==> config.mk <==
export PLATFORM = ihp-sg13g2
export DESIGN_NAME = program_loader
export DESIGN_NICKNAME = d
export VERILOG_FILES = /design/src/rtl/program_loader.sv
export SDC_FILE = /design/constraint.sdc
export NUM_CORES = 1
export LEC_CHECK = 0
export BUFFER_PORTS_ARGS = -buffer_cell sg13g2_buf_4
export CAP_MARGIN = 10
export CORE_ASPECT_RATIO = 1.4
export CORE_MARGIN = 18
export CORE_UTILIZATION = 40
export CTS_CLUSTER_DIAMETER = 80
export DETAILED_ROUTE_END_ITERATION = 8
export GPL_TIMING_DRIVEN = 0
export PLACE_DENSITY = 0.62
export SLEW_MARGIN = 20
export SYNTH_ARGS = -nofsm -noshare
export SYNTH_HDL_FRONTEND = slang
export SYNTH_SLANG_ARGS = --single-unit
export TNS_END_PERCENT = 20
==> constraint.sdc <==
create_clock -name clk -period 3.3 [get_ports clk]
set_clock_uncertainty 0.2 [all_clocks]
set_input_delay 0.66 -clock clk [delete_from_list [all_inputs] [get_ports clk]]
set_output_delay 0.66 -clock clk [all_outputs]
set_load 0.05 [all_outputs]
==> src/rtl/program_loader.sv <==
// Serial program loader: assembles UART bytes into instruction words, writes the text RAM,
// and holds the processor in reset until a frame with a valid checksum has been loaded.
module program_loader #(
    parameter int        ADDR_WIDTH     = 8,
    parameter int        DATA_WIDTH     = 12,
    parameter logic [7:0] START_BYTE    = 8'hA5,
    parameter int        TIMEOUT_CYCLES = 100000
) (
    input  logic                  clk,
    input  logic                  reset,
    input  logic [7:0]            rx_data,
    input  logic                  rx_valid,
    output logic                  program_write,
    output logic [ADDR_WIDTH-1:0] program_addr,
    output logic [DATA_WIDTH-1:0] program_cmd,
    output logic                  cpu_hold,
    output logic                  busy,
    output logic                  error,
    output logic [ADDR_WIDTH-1:0] words_loaded
);

    localparam int TW = $clog2(TIMEOUT_CYCLES + 1);
    localparam logic [TW-1:0] TIMER_LAST = TW'(TIMEOUT_CYCLES - 1);

    typedef enum logic [2:0] {
        S_IDLE, S_LEN, S_HI, S_LO, S_CSUM, S_ERROR
    } state_t;

    state_t                  state, next_state;
    logic [TW-1:0]           timer;
    logic [7:0]              remaining;
    logic [7:0]              csum;
    logic [DATA_WIDTH-9:0]   hi_bits;
    logic [ADDR_WIDTH-1:0]   next_addr;
    logic                    in_frame;
    logic                    is_start;
    logic                    timeout;

    assign in_frame = (state == S_LEN) || (state == S_HI) || (state == S_LO) || (state == S_CSUM);
    assign is_start = rx_valid && (rx_data == START_BYTE);
    // A byte arriving on the expiry cycle wins over the timeout.
    assign timeout  = in_frame && !rx_valid && (timer == TIMER_LAST);

    always_ff @(posedge clk) begin
        if (reset) state <= S_IDLE;
        else       state <= next_state;
    end

    always_comb begin
        next_state = state;
        case (state)
            S_IDLE, S_ERROR: if (is_start) next_state = S_LEN;
            S_LEN:  if (rx_valid) next_state = (rx_data == 8'h00) ? S_ERROR : S_HI;
            S_HI:   if (rx_valid) next_state = S_LO;
            S_LO:   if (rx_valid) next_state = (remaining == 8'd1) ? S_CSUM : S_HI;
            S_CSUM: if (rx_valid) next_state = (rx_data == csum) ? S_IDLE : S_ERROR;
            default: next_state = S_IDLE;
        endcase
        if (timeout) next_state = S_ERROR;
    end

    // Status flags are registered from the next state so they move with it.
    always_ff @(posedge clk) begin
        if (reset) begin
            busy     <= 1'b0;
            cpu_hold <= 1'b0;
            error    <= 1'b0;
        end else begin
            busy     <= (next_state == S_LEN) || (next_state == S_HI) ||
                        (next_state == S_LO)  || (next_state == S_CSUM);
            cpu_hold <= (next_state != S_IDLE);
            error    <= (next_state == S_ERROR);
        end
    end

    always_ff @(posedge clk) begin
        if (reset) begin
            timer         <= '0;
            remaining     <= '0;
            csum          <= '0;
            hi_bits       <= '0;
            next_addr     <= '0;
            program_write <= 1'b0;
            program_addr  <= '0;
            program_cmd   <= '0;
            words_loaded  <= '0;
        end else begin
            program_write <= 1'b0;
            if (in_frame && !rx_valid) timer <= timer + 1'b1;
            else                       timer <= '0;

            if (rx_valid) begin
                case (state)
                    S_IDLE, S_ERROR: begin
                        if (is_start) begin
                            csum         <= '0;
                            next_addr    <= '0;
                            program_addr <= '0;
                            words_loaded <= '0;
                        end
                    end
                    S_LEN: begin
                        remaining <= rx_data;
                        csum      <= csum ^ rx_data;
                    end
                    S_HI: begin
                        hi_bits <= rx_data[DATA_WIDTH-9:0];
                        csum    <= csum ^ rx_data;
                    end
                    S_LO: begin
                        csum          <= csum ^ rx_data;
                        program_cmd   <= {hi_bits, rx_data};
                        program_addr  <= next_addr;
                        next_addr     <= next_addr + 1'b1;
                        program_write <= 1'b1;
                        remaining     <= remaining - 8'd1;
                        words_loaded  <= words_loaded + 1'b1;
                    end
                    default: ;
                endcase
            end
        end
    end

endmodule

==> ihp-sg13g2_excerpts/config.mk <==
# From ihp-sg13g2/config.mk (excerpt)
# A value set with ?= is a default, which the design's own settings replace.
export DONT_USE_CELLS += \
sg13g2_lgcp_1 \
sg13g2_sighold \
sg13g2_slgcp_1 \
sg13g2_dfrbp_2
export CORE_MARGIN ?= 17.5
export PLACE_DENSITY ?= 0.65
export MIN_ROUTING_LAYER    ?= Metal2
export MAX_ROUTING_LAYER    ?= Metal5
==> ihp-sg13g2_excerpts/tech.lef <==
# From ihp-sg13g2/lef/sg13g2_tech.lef (excerpt)
LAYER Metal1
  TYPE ROUTING ;
  DIRECTION HORIZONTAL ;
  PITCH 0.42 ;
  WIDTH 0.16 ;
END Metal1
LAYER Metal2
  TYPE ROUTING ;
  DIRECTION VERTICAL ;
  PITCH 0.48 ;
  WIDTH 0.20 ;
END Metal2
LAYER Metal3
  TYPE ROUTING ;
  DIRECTION HORIZONTAL ;
  PITCH 0.42 ;
  WIDTH 0.20 ;
END Metal3
LAYER Metal4
  TYPE ROUTING ;
  DIRECTION VERTICAL ;
  PITCH 0.48 ;
  WIDTH 0.20 ;
END Metal4
LAYER Metal5
  TYPE ROUTING ;
  DIRECTION HORIZONTAL ;
  PITCH 0.42 ;
  WIDTH 0.20 ;
END Metal5
# From ihp-sg13g2/lef/sg13g2_stdcell.lef (excerpt)
SITE CoreSite
  CLASS CORE ;
  SIZE 0.48 BY 3.78 ;
END CoreSite
==> ihp-sg13g2_excerpts/setRC.tcl <==
# From ihp-sg13g2/setRC.tcl (excerpt)
# Resistance in kohm and capacitance in pF, per um of wire. Final timing uses extracted values instead.
set_layer_rc -layer Metal2 -resistance 2.53519E-03 -capacitance 1.69121E-04
set_layer_rc -layer Metal3 -resistance 1.54329E-03 -capacitance 1.82832E-04
set_layer_rc -layer Metal4 -resistance 6.31424E-04 -capacitance 1.66454E-04
set_layer_rc -layer Metal5 -resistance 6.84051E-04 -capacitance 8.57431E-05
set_wire_rc -signal -resistance 2.07259E-03 -capacitance 1.73072E-04
set_wire_rc -clock -resistance 2.48603E-03 -capacitance 1.44812E-04
==> ihp-sg13g2_excerpts/cells.lib <==
/* An excerpt, not the whole library; the values are those that the flow read. It holds, for a
   selection of cell families, the type with the most total area after synthesis of run 1. Some
   cells of the worst setup path after layout of run 1 are included. Delay tables are given for some
   arcs of that path. Other cells, attributes and tables are omitted. */
/* ihp-sg13g2/lib/sg13g2_stdcell_typ_1p20V_25C.lib */
library (sg13g2_stdcell_typ_1p20V_25C) {
  delay_model : table_lookup;
  capacitive_load_unit (1,pf);
  leakage_power_unit : "1pW";
  time_unit : "1ns";
  voltage_unit : "1V";
  nom_temperature : 25;
  nom_voltage : 1.2;
  operating_conditions (sg13g2_stdcell_typ_1p20V_25C) {
    process : 1;
    temperature : 25;
    voltage : 1.2;
  }
  lu_table_template (TIMING_DELAY_7x7ds1) {
    variable_1 : input_net_transition;
    variable_2 : total_output_net_capacitance;
  }
  cell (sg13g2_a21oi_1) {
    area : 9.072;
    cell_leakage_power : 114.477;
    pin (Y) {
      direction : "output";
      function : "!((A1*A2)+B1)";
      max_capacitance : 0.3;
    }
    pin (A1) {
      direction : "input";
      capacitance : 0.00301392;
    }
    pin (A2) {
      direction : "input";
      capacitance : 0.00304949;
    }
    pin (B1) {
      direction : "input";
      capacitance : 0.00287829;
    }
  }
  cell (sg13g2_buf_2) {
    area : 9.072;
    pin (X) {
      direction : "output";
      function : "A";
      max_capacitance : 0.6;
      timing () {
        related_pin : "A";
        timing_sense : positive_unate;
        timing_type : combinational;
        cell_rise (TIMING_DELAY_7x7ds1) {
          index_1 ("0.0186, 0.0966, 0.174, 0.3294, 0.6408, 1.263, 2.5074");
          index_2 ("0.001, 0.0468, 0.078, 0.1296, 0.216, 0.36, 0.6");
          values ( \
            "0.0560683, 0.126202, 0.169967, 0.241918, 0.362315, 0.562233, 0.895548", \
            "0.0935084, 0.164723, 0.20844, 0.280341, 0.400506, 0.601202, 0.934418", \
            "0.117733, 0.190429, 0.234213, 0.306203, 0.42641, 0.626761, 0.960431", \
            "0.152792, 0.229717, 0.272788, 0.344359, 0.46425, 0.664215, 0.997503", \
            "0.200937, 0.287749, 0.330368, 0.401223, 0.520785, 0.719891, 1.05289", \
            "0.26609, 0.368462, 0.411913, 0.48229, 0.601108, 0.800279, 1.13212", \
            "0.354724, 0.48041, 0.528316, 0.600564, 0.719995, 0.917843, 1.24889" \
          );
        }
      }
    }
    pin (A) {
      direction : "input";
      capacitance : 0.00261926;
    }
  }
  cell (sg13g2_dfrbpq_1) {
    area : 48.9888;
    cell_leakage_power : 510.516;
    pin (Q) {
      direction : "output";
      function : "IQ";
      max_capacitance : 0.3;
    }
    pin (CLK) {
      direction : "input";
      capacitance : 0.00276968;
    }
    pin (D) {
      direction : "input";
      capacitance : 0.00141962;
    }
    pin (RESET_B) {
      direction : "input";
      capacitance : 0.00508666;
    }
    ff (IQ,IQN) {
      clear : "RESET_B'";
      clocked_on : "CLK";
      next_state : "D";
    }
  }
  cell (sg13g2_nand2_1) {
    area : 7.2576;
    pin (Y) {
      direction : "output";
      function : "!(A*B)";
      max_capacitance : 0.3;
      timing () {
        related_pin : "A";
        timing_sense : negative_unate;
        timing_type : combinational;
        cell_fall (TIMING_DELAY_7x7ds1) {
          index_1 ("0.0186, 0.0966, 0.174, 0.3294, 0.6408, 1.263, 2.5074");
          index_2 ("0.001, 0.0234, 0.039, 0.0648, 0.108, 0.18, 0.3");
          values ( \
            "0.0301493, 0.124142, 0.187883, 0.29313, 0.469409, 0.762919, 1.25192", \
            "0.0529312, 0.165599, 0.230177, 0.335584, 0.511926, 0.805905, 1.2946", \
            "0.0657727, 0.201198, 0.27019, 0.377409, 0.55381, 0.84744, 1.33675", \
            "0.083334, 0.257155, 0.338092, 0.455491, 0.636576, 0.930417, 1.41947", \
            "0.108238, 0.339725, 0.442995, 0.58445, 0.789091, 1.09727, 1.58804", \
            "0.142924, 0.458353, 0.594399, 0.778627, 1.03151, 1.38982, 1.91688", \
            "0.191579, 0.617376, 0.80621, 1.05328, 1.38733, 1.84044, 2.47157" \
          );
        }
      }
    }
    pin (A) {
      direction : "input";
      capacitance : 0.00288593;
    }
    pin (B) {
      direction : "input";
      capacitance : 0.00297812;
    }
  }
  cell (sg13g2_nor2_1) {
    area : 7.2576;
    cell_leakage_power : 82.9235;
    pin (Y) {
      direction : "output";
      function : "!(A+B)";
      max_capacitance : 0.3;
    }
    pin (A) {
      direction : "input";
      capacitance : 0.00304068;
    }
    pin (B) {
      direction : "input";
      capacitance : 0.00291906;
    }
  }
}
; ---- Word level (Yosys, flattened, before mapping)
; Index checks and enable logic that the tools add are counted.
[totals]
register_bits = 80
input_bits = 11
output_inout_bits = 32
wordCells = 77
[op_classes]
addsub = 4
eq_ne = 15
muxes = 17
n_bitwise = 3
reduce_logical = 25
[op_table]
columns = op, count
row1 = one-hot mux 8 bit (2 select lines), 5
row2 = two-way mux 3 bit, 9
row3 = adder 17 x 1 -> 17 bit (second input constant), 1
row4 = equality test 17 bit (second input constant), 1
row5 = adder 8 x 1 -> 8 bit (second input constant), 2
row6 = one-hot mux 3 bit (5 select lines), 1
row7 = equality test 3 x 2 -> 1 bit (second input constant), 4
row8 = equality test 3 bit (second input constant), 4
row9 = equality test 8 x 1 -> 1 bit (second input constant), 1
row10 = equality test 8 bit, 1
row11 = equality test 8 bit (second input constant), 1
row12 = zero test 8 bit, 1
row13 = two-way mux 8 bit, 1
row14 = subtractor 8 x 1 -> 8 bit (second input constant), 1
row15 = bitwise XOR 8 bit, 1
row16 = equality test 3 x 1 -> 1 bit (second input constant), 2
row17 = logical OR 1 bit, 6
row18 = AND reduction 2 bit, 3
row19 = AND reduction 3 bit, 2
row20 = nonzero test 2 bit, 3
row21 = OR reduction 2 bit, 3
row22 = logical AND 1 bit, 3
row23 = zero test 3 bit, 1
row24 = nonzero test 3 bit, 1
row25 = other kinds (5), 6

; ---- Depth between registers and ports, before layout
; Gate-level depths: netlist of run 1.
[depth]
ltp_word = 11
ltp_mapped = 10
mapped_depth_nobuf = 7

; ---- Worst setup path before layout of run 1
; No wires, ideal clock.
[synth_path]
path_type = input -> register
from = input rx_data[1]
to = register csum[6]
setup_time_ns = 0.127
arrival_ns = 1.620
required_time_ns = 2.973
path_slack_ns = 1.353
path_stages = 10
n_path_buf = 3
path_cell_list = buf_4 > or3_1 > nor2_1 > nand3b_1 > a21oi_1 > o21ai_1 > buf_2 > buf_4 > or3_1 > a21oi_1
[synth_via]
elab_chain_len = 4
[synth_rtl]
columns = element, line_no
row1 = "start, declared", 11  ; input logic [7:0] rx_data,
row2 = equality test 8 bit, 40  ; assign is_start = rx_valid && (rx_data == START_BYTE);
row3 = logical AND 1 bit, 40
row4 = != test 2 bit (no source line), --
row5 = AND reduction 3 bit (no source line), --
row6 = "end signal, assigned", 104  ; csum <= csum ^ rx_data;
row7 = "end signal, assigned", 108  ; csum <= csum ^ rx_data;
row8 = "end signal, assigned", 111  ; csum <= csum ^ rx_data;
row9 = "end, declared", 32  ; logic [7:0] csum;
; Every way passes these cells.
; A chain may end at the register's enable or synchronous reset.

; ---- Worst setup path in the final report of run 1
[layout_path]
from = input rx_valid
to = register program_addr[1]
[layout_via]
elab_chain_len = 3
[layout_rtl]
columns = element, line_no
row1 = "start, declared", 12  ; input logic rx_valid,
row2 = logical AND 1 bit, 40
row3 = != test 2 bit (no source line), --
row4 = AND reduction 3 bit (no source line) *, --
row5 = "end signal, assigned", 113  ; program_addr <= next_addr;
row6 = "end, declared", 14  ; output logic [ADDR_WIDTH-1:0] program_addr,
; Every way passes the cells marked *; elsewhere a longest branch is shown, timed or not.

; ---- Cells and area after synthesis of run 1, for the excerpt's cell types
[synth_cells_by_type]
columns = cell_type, count, area_um2
row1 = dfrbpq_1, 80, 3919.1
row2 = nor2_1, 66, 479.0
row3 = a21oi_1, 40, 362.9
row4 = nand2_1, 48, 348.4
row5 = buf_2, 9, 81.6
row6 = types not in the excerpt (31), 217, 2316.5
row7 = all cells, 460, 7507.5

; ---- Worst setup path after layout of run 1, arc by arc
; Extracted parasitics: loads include the wires, and delays are computed at the effective capacitance, not at the whole load.
[layout_launch]
path_type = input -> register
port_arrival_ns = 0.6600
[layout_arcs]
columns = cell_type, pins, edge_in_out, input_wire_delay_ns, input_slew_ns, fanout, load_pF, arc_delay_ns
row1 = buf_4, A -> X, rise -> rise, 0.0001, 0.0002, 2, 0.0126, 0.0704
row2 = buf_4, A -> X, rise -> rise, 0.0002, 0.0288, 3, 0.0164, 0.0888
row3 = buf_1, A -> X, rise -> rise, 0.0001, 0.0332, 8, 0.0438, 0.1780
row4 = nand2_1, A -> Y, rise -> fall, 0.0010, 0.1832, 7, 0.0336, 0.2497
row5 = nor2_1, B -> Y, fall -> rise, 0.0003, 0.2146, 1, 0.0026, 0.0873
row6 = buf_1, A -> X, rise -> rise, 0.0000, 0.0733, 8, 0.0490, 0.2092
row7 = buf_2, A -> X, rise -> rise, 0.0023, 0.2044, 3, 0.0214, 0.1571
row8 = buf_1, A -> X, rise -> rise, 0.0001, 0.0588, 8, 0.0478, 0.2008
row9 = a22oi_1, B1 -> Y, rise -> fall, 0.0006, 0.1995, 1, 0.0042, 0.1024
row10 = nor2_1, B -> Y, fall -> rise, 0.0000, 0.0729, 1, 0.0036, 0.0676
[layout_capture]
arrival_ns = 2.0760
required_time_ns = 3.2679
path_slack_ns = 1.1919

==> metrics.cfg, run 1 <==
[outcome]
status=finished with violations
violations=max-fanout violations

[hold_path]
hold_end=program_cmd[11]$_SDFFE_PP0P_
min-delay-start=hi_bits[3]$_SDFFE_PP0P_
hp-class=flip-flop to flip-flop
hold_depth=2

[global_route]
overflow=0
grt_max_degree=17
antenna_found_initial=0
grt_pass1_wl_um=22800
grt_use_total=0.0674
grt_pass1_vias=3511

[power]
power_density_nw_per_um2=252
p_leak_nw=602
ir_worst_vdd_mv=4.47

[logic_synthesis]
synthDistinctLibCells=36
synth_top_area_share=0.522
yosysWarnings=1
yosys.area.top_type=dfrbpq_1
synth_cells=460
synthTopCellsByArea=dfrbpq_1, nor2_1, a21oi_1
synth_flop_cell=dfrbpq_1
ys_seq_area_frac=0.522
synth-seq-cells=80
synth_area_um2=7510
avgSynthCellArea_um2=16.3

[worst_setup_path]
reg2regPathDepth=12
critPathRequiredTime_ns=3.27
rrSetupSlack_ns=1.29
r2r-start=state[2]$_SDFF_PP0_
reg2reg_to=program_addr[1]$_SDFFE_PP0P_
startpoint_type=input pin
slowest_delay_ns=0.25
setup.worst_path.end_class=flip-flop
crit_path_frequent_cell=buf_1
critPathMaxFanout=8
crit_chain=buf_4, buf_4, buf_1, nand2_1, nor2_1, buf_1, buf_2, buf_1, a22oi_1, nor2_1
crit_type=input pin to flip-flop
cp_slowest_cell=nand2_1
arrival_ns=2.08

[place]
port_buffers=35
dp_cells=595
gp_congestion=0.481
place_area_um2=8740
dpl.hpwl_um=11300

[final_layout]
stdcell_area_um2=9490
fillers=1030
seq_area_um2=3920
diodes=0
fin_nets=625
fin_cells=612
layout-drive-gt1-share=0.127
postLayoutCoreUtil=0.519
multi_input_area_um2=3200
area_growth_pct=26.4

[sta]
period_minus_slack_ns=2.11
tightest_slew_ns=0.306
finalSetupViolCount=0
tns_ns=0
drv_fanout=1
hold_ws_ns=0.0929
relSlewSlack=0.878
slew_viol_final=0
fmax_mhz=474
rsz0062_at_grt=no
finalCritPeriodShare=0.639
finalHoldViolCount=0

[floorplanning]
io_pins=43
coreArea_um2=18300
start_util=0.411
core.rowCount=42
dieArea_um2=30100
die_y_um=198
taps=0
dieWidth_um=152

[clock_network]
hold_buffers=0
clkTransAtPathRegs_ns=0.03
numCtsBuffers=17
cts.repair.resized=0
cts_tree=built
htreeDepth=4
cts.path.max_buffers=2
cts_setup_buffers=0
clock-sinks=80
cts-root-buf=buf_8
clk_latency_ns=0.30

[run]
maxCapViolations=0

[drt]
wl_per_cell_um=23.5
drt_pass1_iterations=4
drt_wl_total_um=14400
drt_iter0_drc=225
drtAntennaViolNets=0
remaining_drc_errors=0
num_vias=3455
viasPerCell=5.65

cells in the mapped netlist, drive strengths merged, types with 12 or more instances:
| cell type | n |
|---|---|
| nand2 | 48 |
| nor3 | 12 |
| a22oi | 14 |
| nand4 | 13 |
| nand2b | 22 |
| o21ai | 29 |
| dfrbpq | 80 |
| nor2 | 69 |
| buf | 35 |
| a21oi | 42 |
| xor2 | 15 |
critical path, delay by kind of cell:
kind                   cells  cell delay (ns)
AOI/OAI and AO/OA          1             0.10
and+or+nand+nor            3             0.41
buffers and inverters      6             0.91
area by class of cell:
cell class / count / area share
Buffer: 35 / 0.0340
Clock buffer: 17 / 0.0790
Inverter: 11 / 0.00631
Multi-Input combinational cell: 333 / 0.337
Sequential cell: 80 / 0.413
Tie cell: 80 / 0.0612
Timing Repair Buffer: 56 / 0.0696
logic make-up (layout without fill, tap and decap cells):
logic type      count (synthesis)  in the layout  share of synthesized area
simple gates                  213            213                      0.251
compound gates                 92             92                      0.120
mux                             2              2                    0.00483
other cells                     1             80                   0.000967
flops                          80             80                      0.522
buf+inv                        46            119                     0.0510
xor+xnor                       26             26                     0.0503
per-layer routing:
layer   wire [µm]  global-route usage  vias up  share of wire
Metal1          -                   -     1851              -
Metal2       8260               0.186     1544           0.57
Metal3       5610              0.0940       60           0.39
Metal4        497             0.00199        0          0.035
Metal5          0                   0        -              0
where the power goes:
| group | internal, mW | switching, mW |
|---|---|---|
| clock | 0.724 | 0.305 |
| sequential | 1.31 | 0.0000963 |
| combinational | 0.0126 | 0.0345 |
registers in the layout, indices dropped and copies added, names as in the netlist, 3 cells and up:
name and count:
next_addr 8, program_cmd 12, state 3, words_loaded 8
program_addr 8, csum 8, timer 17, remaining 8
hi_bits 4
layout by cell type (no fill, tap or decap), drive strengths merged:
cell type,Yosys,final
buf,35,108
dfrbpq,80,80
tiehi,1,80
nor2,69,69
nand2,48,48
a21oi,42,42
o21ai,29,29
nand2b,22,22
xor2,15,15
a22oi,14,14
nand4,13,13
nor3,12,12
and2,11,11
inv,11,11
xnor2,11,11
or3,9,9
nand3,7,7
nor4,6,6
a21o,4,4
nor2b,4,4
or2,3,3
a221oi,3,3
nand3b,3,3
mux2,2,2
and4,2,2
and3,2,2
or4,2,2
stage by stage:
| step | power, mW | setup slack [ns] |
|---|---|---|
| after floorplan | 1.35 | 1.35 |
| after global placement | 1.37 | 1.10 |
| after detailed placement | 1.37 | 0.873 |
| after CTS | 2.41 | 1.19 |
| after global routing | 2.45 | 1.04 |
| final | 2.39 | 1.19 |
worst max-delay path by stage:
| stage | startpoint | endpoint | slack [ns] | depth (start not counted) |
|---|---|---|---|---|
| 2_1_floorplan | rx_data[1] | csum[6]$_SDFFE_PP0P_ | 1.35 | 10 |
| 3_3_place_gp | rx_data[7] | cpu_hold$_SDFF_PP0_ | 1.10 | 8 |
| 3_5_place_dp | rx_valid | program_addr[3]$_SDFFE_PP0P_ | 0.87 | 10 |
| 4_1_cts | rx_valid | program_addr[3]$_SDFFE_PP0P_ | 1.19 | 10 |
| 5_1_grt | rx_valid | program_addr[5]$_SDFFE_PP0P_ | 1.04 | 10 |
| 6_report | rx_valid | program_addr[1]$_SDFFE_PP0P_ | 1.19 | 10 |
Power figures use the tool's default switching activity.
==> inputs of run 2 (changes only) <==
Settings changed: PLACE_DENSITY 0.62 to 0.64.
Clock period 3.3 ns to 1.9 ns, I/O delays scaled along.
==> run 2 against run 1 <==
The run still ends with max-fanout violations unresolved. Register-to-register slack worse by 1.1 ns. Non-clock buffer count is 2 higher. Cell count is 0.33% higher. Die area stayed put. First-iteration DRC count is 6.2% higher. Final area is 0.44% higher. Clock power is 75% higher.
==> metrics.cfg, run 2 (synthesized netlist as in run 1, its figures left out) <==
[worst_setup_path]
r2r-start=state[2]$_SDFF_PP0_  ; unchanged
critPathMaxFanout=8  ; unchanged
startpoint_type=input pin  ; unchanged
crit_path_end=busy$_SDFF_PP0_  ; was program_addr[1]$_SDFFE_PP0P_
reg2reg_to=next_addr[7]$_SDFFE_PP0P_  ; was program_addr[1]$_SDFFE_PP0P_
rrSetupSlack_ns=0.16  ; was 1.29 ns
crit_type=input pin to flip-flop  ; unchanged
cp-startpoint=rx_valid  ; unchanged
setup.worst_path.end_class=flip-flop  ; unchanged
reg2regPathDepth=11  ; was 12
arrival_ns=1.73  ; was 2.08 ns
critPathRequiredTime_ns=1.86  ; was 3.27 ns

[final_layout]
fin_nets=627  ; was 625
diodes=0  ; unchanged
fin_cells=614  ; was 612
layout-drive-gt1-share=0.140  ; was 0.127
largest_register=timer  ; unchanged
largestRegisters=timer (17), program_cmd (12)  ; unchanged
largest_reg_flops=17  ; unchanged
most-common-layout-cells=dfrbpq_1, tiehi, nor2_1  ; unchanged
area_growth_pct=27.0  ; was 26.4%
postLayoutCoreUtil=0.521  ; was 0.519

[floorplanning]
die_y_um=198  ; unchanged
dieWidth_um=152  ; unchanged
start_util=0.411  ; unchanged
core.rowCount=42  ; unchanged
dieArea_um2=30100  ; unchanged
taps=0  ; unchanged
io_pins=43  ; unchanged
coreArea_um2=18300  ; unchanged

[power]
p_leak_nw=599  ; was 602 nW
total_power_mw=4.16  ; was 2.39 mW
ir_worst_vdd_mv=7.04  ; was 4.47 mV
p_switching_mw=0.600  ; was 0.340 mW
p_int_mw=3.56  ; was 2.05 mW
power_density_nw_per_um2=437  ; was 252 nW/µm²
power_frac_seq=0.548  ; was 0.549
power_frac_comb=0.020  ; about the same
pwr-share-clk=0.432  ; was 0.431
swShare=0.144  ; was 0.142

[outcome]
status=finished with violations  ; unchanged
violations=max-fanout violations  ; unchanged

[sta]
slew_viol_final=0  ; unchanged
drv_fanout=1  ; unchanged
period_minus_slack_ns=1.76
rsz0062_at_grt=no  ; unchanged
relSlewSlack=0.896  ; was 0.878
finalSetupViolCount=0  ; unchanged
finalHoldViolCount=0  ; unchanged
finalCritPeriodShare=0.927
tightest_slew_ns=0.262  ; was 0.306 ns
fmax_mhz=568

[clock_network]
cts_tree=built  ; unchanged
cts.path.max_buffers=2  ; unchanged
clock-sinks=80  ; unchanged
numCtsBuffers=17  ; unchanged
clk_latency_ns=0.30  ; about the same
clkTransAtPathRegs_ns=0.03  ; about the same
htreeDepth=4  ; unchanged
cts-root-buf=buf_8  ; unchanged
hold_buffers=0  ; unchanged

[global_route]
antenna_found_initial=0  ; unchanged
grt_pass1_vias=3455  ; was 3,511
grt_use_total=0.0662  ; was 0.0674
overflow=0  ; unchanged
grt_max_degree=17  ; unchanged
grt_pass1_wl_um=22500  ; was 22,800 µm

[place]
port_buffers=35  ; unchanged
dp_cells=595  ; unchanged
gp_congestion=0.486  ; was 0.481
dpl.hpwl_um=11000  ; was 11,300 µm

[drt]
wl_per_cell_um=23.0  ; was 23.5 µm
drt_wl_total_um=14100  ; was 14,400 µm
drtAntennaViolNets=0  ; unchanged
viasPerCell=5.60  ; was 5.65
drt_pass1_iterations=4  ; unchanged
remaining_drc_errors=0  ; unchanged
drt_iter0_drc=239  ; was 225
num_vias=3439  ; was 3,455

[hold_path]
hp-class=input pin to flip-flop  ; was flip-flop to flip-flop

[run]
maxCapViolations=0  ; unchanged

[run 2: worst min path at each step]
stage,to,cells after the start,start
after floorplan,timer[0]$_SDFF_PP0_,1,timer[0]$_SDFF_PP0_
after global placement,program_cmd[10]$_SDFFE_PP0P_,2,hi_bits[2]$_SDFFE_PP0P_
after detailed placement,program_cmd[10]$_SDFFE_PP0P_,2,hi_bits[2]$_SDFFE_PP0P_
after CTS,program_cmd[3]$_SDFFE_PP0P_,3,rx_data[3]
after global routing,program_cmd[1]$_SDFFE_PP0P_,3,rx_data[1]
final,program_cmd[3]$_SDFFE_PP0P_,3,rx_data[3]
[run 2: power by group through the flow]
stage	logic, mW	clock network, mW	registers (mW)
floorplan	0.0518	0	2.30
global placement	0.0745	0	2.30
detailed placement	0.0801	0	2.30
CTS	0.0807	1.83	2.28
global route	0.0931	1.89	2.28
finish	0.0826	1.80	2.28
[run 2: layout make-up]
class	instances	area [µm²]
fillers	1038	8760
tie cells	80	581
plain buffers	35	325
multi-input cells	333	3210
clock buffers	17	749
flip-flops and latches	80	3920
repair buffers	58	688
inverters	11	61.7
[run 2: repair_timing]
item	in CTS	in global routing
setup endpoints to repair	8	23
setup buffers	0	2
resized for setup	1	8
[run 2: metrics by stage]
step	cell area (µm²)	hold slack, ns	setup WS (ns)	TNS, ns
final	9530	0.0848	0.138	0
after global routing	9530	0.0866	0.0149	0
after CTS	9490	0.0714	0.00958	0
after detailed placement	8740	0.0895	-0.295	-2.17
after global placement	8590	0.0813	0.00644	0
after floorplan	8080	0.0686	0.233	0
[run 2: critical path, stage by stage]
cell and delay (ns):
buf_4 0.07, buf_4 0.09, buf_1 0.20, inv_2 0.14, nor3_2 0.18, buf_1 0.22, a221oi_1 0.08, o21ai_1 0.08
nor3_2 0.09, xnor2_1 0.10, a21oi_1 0.09
[run 2: metal layers]
| layer | vias up | track usage | wire length, µm | share of wire |
|---|---|---|---|---|
| Metal5 | - | 0 | 0 | 0 |
| Metal2 | 1513 | 0.191 | 8300 | 0.59 |
| Metal3 | 74 | 0.0878 | 5340 | 0.38 |
| Metal4 | 0 | 0 | 469 | 0.033 |
| Metal1 | 1852 | - | - | - |
==> inputs of run 3 (changes only) <==
Settings changed: CORE_UTILIZATION 40 to 59, PLACE_DENSITY 0.64 to 0.85.
Clock period 1.9 ns to 1.75 ns, I/O delays scaled along.
==> run 3 against run 2 <==
The run still ends with max-fanout violations unresolved. Combinational power increased by 9.3%. Sequential power rose by 8%. Sequential share of layout area rose by 1.0 points. Via count increased by 6.5%. Register-to-register slack worse by 0.07 ns. Die area down 26%. Largest power group unchanged.
==> metrics.cfg, run 3 (synthesized netlist as in run 1, its figures left out) <==
[final_layout]
diodes=0  ; unchanged
largest_reg_flops=17  ; unchanged
most-common-layout-cells=dfrbpq_1, tiehi, nor2_1  ; unchanged
layout-drive-gt1-share=0.148  ; was 0.140
fin_nets=635  ; was 627
largestRegisters=timer (17), program_cmd (12)  ; unchanged
largest_register=timer  ; unchanged
multi_input_area_um2=3220  ; was 3210 µm²
area_growth_pct=23.8  ; was 27.0%
seq_area_um2=3920  ; unchanged
fillers=563  ; was 1,038

[floorplanning]
core.rowCount=35  ; was 42
die_y_um=169  ; was 198 µm
taps=0  ; unchanged
dieWidth_um=131  ; was 152 µm
start_util=0.597  ; was 0.411
dieArea_um2=22300  ; was 30,100 µm²
coreArea_um2=12600  ; was 18,300 µm²
io_pins=43  ; unchanged

[drt]
num_vias=3663  ; was 3,439
wl_per_cell_um=22.3  ; was 23.0 µm
viasPerCell=5.89  ; was 5.60
remaining_drc_errors=0  ; unchanged
drtAntennaViolNets=0  ; unchanged
drt_wl_total_um=13900  ; was 14,100 µm
metal4RoutedLength_um=805  ; was 469 µm
wl_metal3_um=5290  ; was 5340 µm
wl_metal2_um=7780  ; was 8300 µm
drt_pass1_iterations=5  ; was 4
drt_iter0_drc=253  ; was 239

[run]
maxCapViolations=0  ; unchanged

[clock_network]
numCtsBuffers=17  ; unchanged
clkTransAtPathRegs_ns=0.03  ; about the same
htreeDepth=4  ; unchanged
clock-sinks=80  ; unchanged
clk_latency_ns=0.33  ; was 0.30 ns
cts-root-buf=buf_4  ; was buf_8
cts_tree=built  ; unchanged
cts.path.max_buffers=2  ; unchanged

[sta]
slew_viol_final=0  ; unchanged
tightest_slew_ns=0.250  ; was 0.262 ns
period_minus_slack_ns=1.66
finalHoldViolCount=0  ; unchanged
finalCritPeriodShare=0.949
tns_ns=0  ; unchanged
rsz0062_at_grt=yes  ; was no
timing.final.ws_setup_ns=0.0899  ; was 0.138 ns
fmax_mhz=602
drv_fanout=1  ; unchanged
relSlewSlack=0.900  ; was 0.896
finalSetupViolCount=0  ; unchanged

[power]
ir_worst_vdd_mv=4.11  ; was 7.04 mV
power_density_nw_per_um2=399  ; was 437 nW/µm²
total_power_mw=3.71  ; was 4.16 mW
p_leak_nw=260  ; was 599 nW

[place]
dpl.hpwl_um=10700  ; was 11,000 µm
gp_congestion=0.485  ; was 0.486
dpl_worst_slack_ns=-0.341  ; was -0.295 ns
port_buffers=35  ; unchanged

[outcome]
violations=max-fanout violations  ; unchanged
status=finished with violations  ; unchanged

[global_route]
grt_max_degree=17  ; unchanged
antenna_found_initial=0  ; unchanged
grt_pass1_wl_um=21900  ; was 22,500 µm
overflow=0  ; unchanged
grt_use_total=0.0878  ; was 0.0662
grt_pass1_vias=3435  ; was 3,455

[worst_setup_path]
startpoint_type=flip-flop  ; was input pin
slowest_delay_ns=0.22  ; about the same
rrSetupSlack_ns=0.09  ; was 0.16 ns
worst-path-buf-inv=1  ; was 5
critPathMaxFanout=6  ; was 8
crit_type=flip-flop to flip-flop  ; was input pin to flip-flop
critPathRequiredTime_ns=1.76  ; was 1.86 ns
arrival_ns=1.67  ; was 1.73 ns
critPathTopFamily=simple AND/OR/NAND/NOR gates  ; was buffers and inverters
setup.worst_path.end_class=flip-flop  ; unchanged
cp_slowest_cell=dfrbpq_1  ; was buf_1
crit_chain=nand4_1, nor2_2, and4_1, and4_1, buf_8, nand4_1, xor2_1, nor2_2  ; was buf_4, buf_4, buf_1, inv_2, nor3_2, buf_1, a221oi_1, o21ai_1, nor3_2, xnor2_1, a21oi_1

[hold_path]
hp-class=input pin to flip-flop  ; unchanged

[run 3: cell count changes in the layout (fill, tap and decap cells not counted), moves of 2 or more]
cell    delta
buf_16    -16
buf_2      +3
buf_4      +2
buf_8     +17
[run 3: tightest hold or removal path, stage by stage]
cell and delay [ns]:
buf_4 0.08, nand2_1 0.04, a21oi_1 0.05
[run 3: cell type report]
type,instances,share of cell area
sequential,80,0.422
multi-input combinational,333,0.346
timing repair buffer,67,0.0868
tie,80,0.0625
clock buffer,17,0.0422
buffer,34,0.0342
inverter,11,0.00644
[run 3: power breakdown]
group,switching (mW),internal (mW)
clock network,0.456,0.688
logic,0.0647,0.0255
registers,0.000169,2.47
total,0.521,3.19
[run 3: timing repair]
item                                   in CTS  in global routing
hold buffers                                1                  0
resized for setup                           7                 10
setup buffers                               1                  9
setup endpoints to repair                  27                 32
pin swaps                                   0                 10
endpoints found under the hold margin       1                  0
[run 3: stage by stage]
| stage | utilization | area (µm²) | instances | hold WS (ns) |
|---|---|---|---|---|
| after CTS | 0.730 | 9180 | 614 | 0.0107 |
| final | 0.739 | 9300 | 622 | 0.0209 |
| after global placement | 0.683 | 8590 | 574 | 0.0801 |
| after global routing | 0.739 | 9300 | 622 | 0.000633 |
| after floorplan | - | 8080 | 539 | 0.0686 |
| after detailed placement | 0.695 | 8740 | 595 | 0.0860 |
[run 3: final timing paths]
path | startpoint | end | cells past startpoint
max | timer[0]$_SDFF_PP0_ | timer[16]$_SDFF_PP0_ | 8
min | rx_data[4] | program_cmd[4]$_SDFFE_PP0P_ | 3
max reg2reg | timer[0]$_SDFF_PP0_ | timer[16]$_SDFF_PP0_ | 8
min reg2reg | hi_bits[3]$_SDFFE_PP0P_ | program_cmd[11]$_SDFFE_PP0P_ | 2
[run 3: metal layers]
metal,part of all wire,GRT usage,vias up
Metal5,0.00065,0,-
Metal4,0.058,0.000862,2
Metal3,0.38,0.121,162
Metal2,0.56,0.248,1630
Metal1,-,-,1869
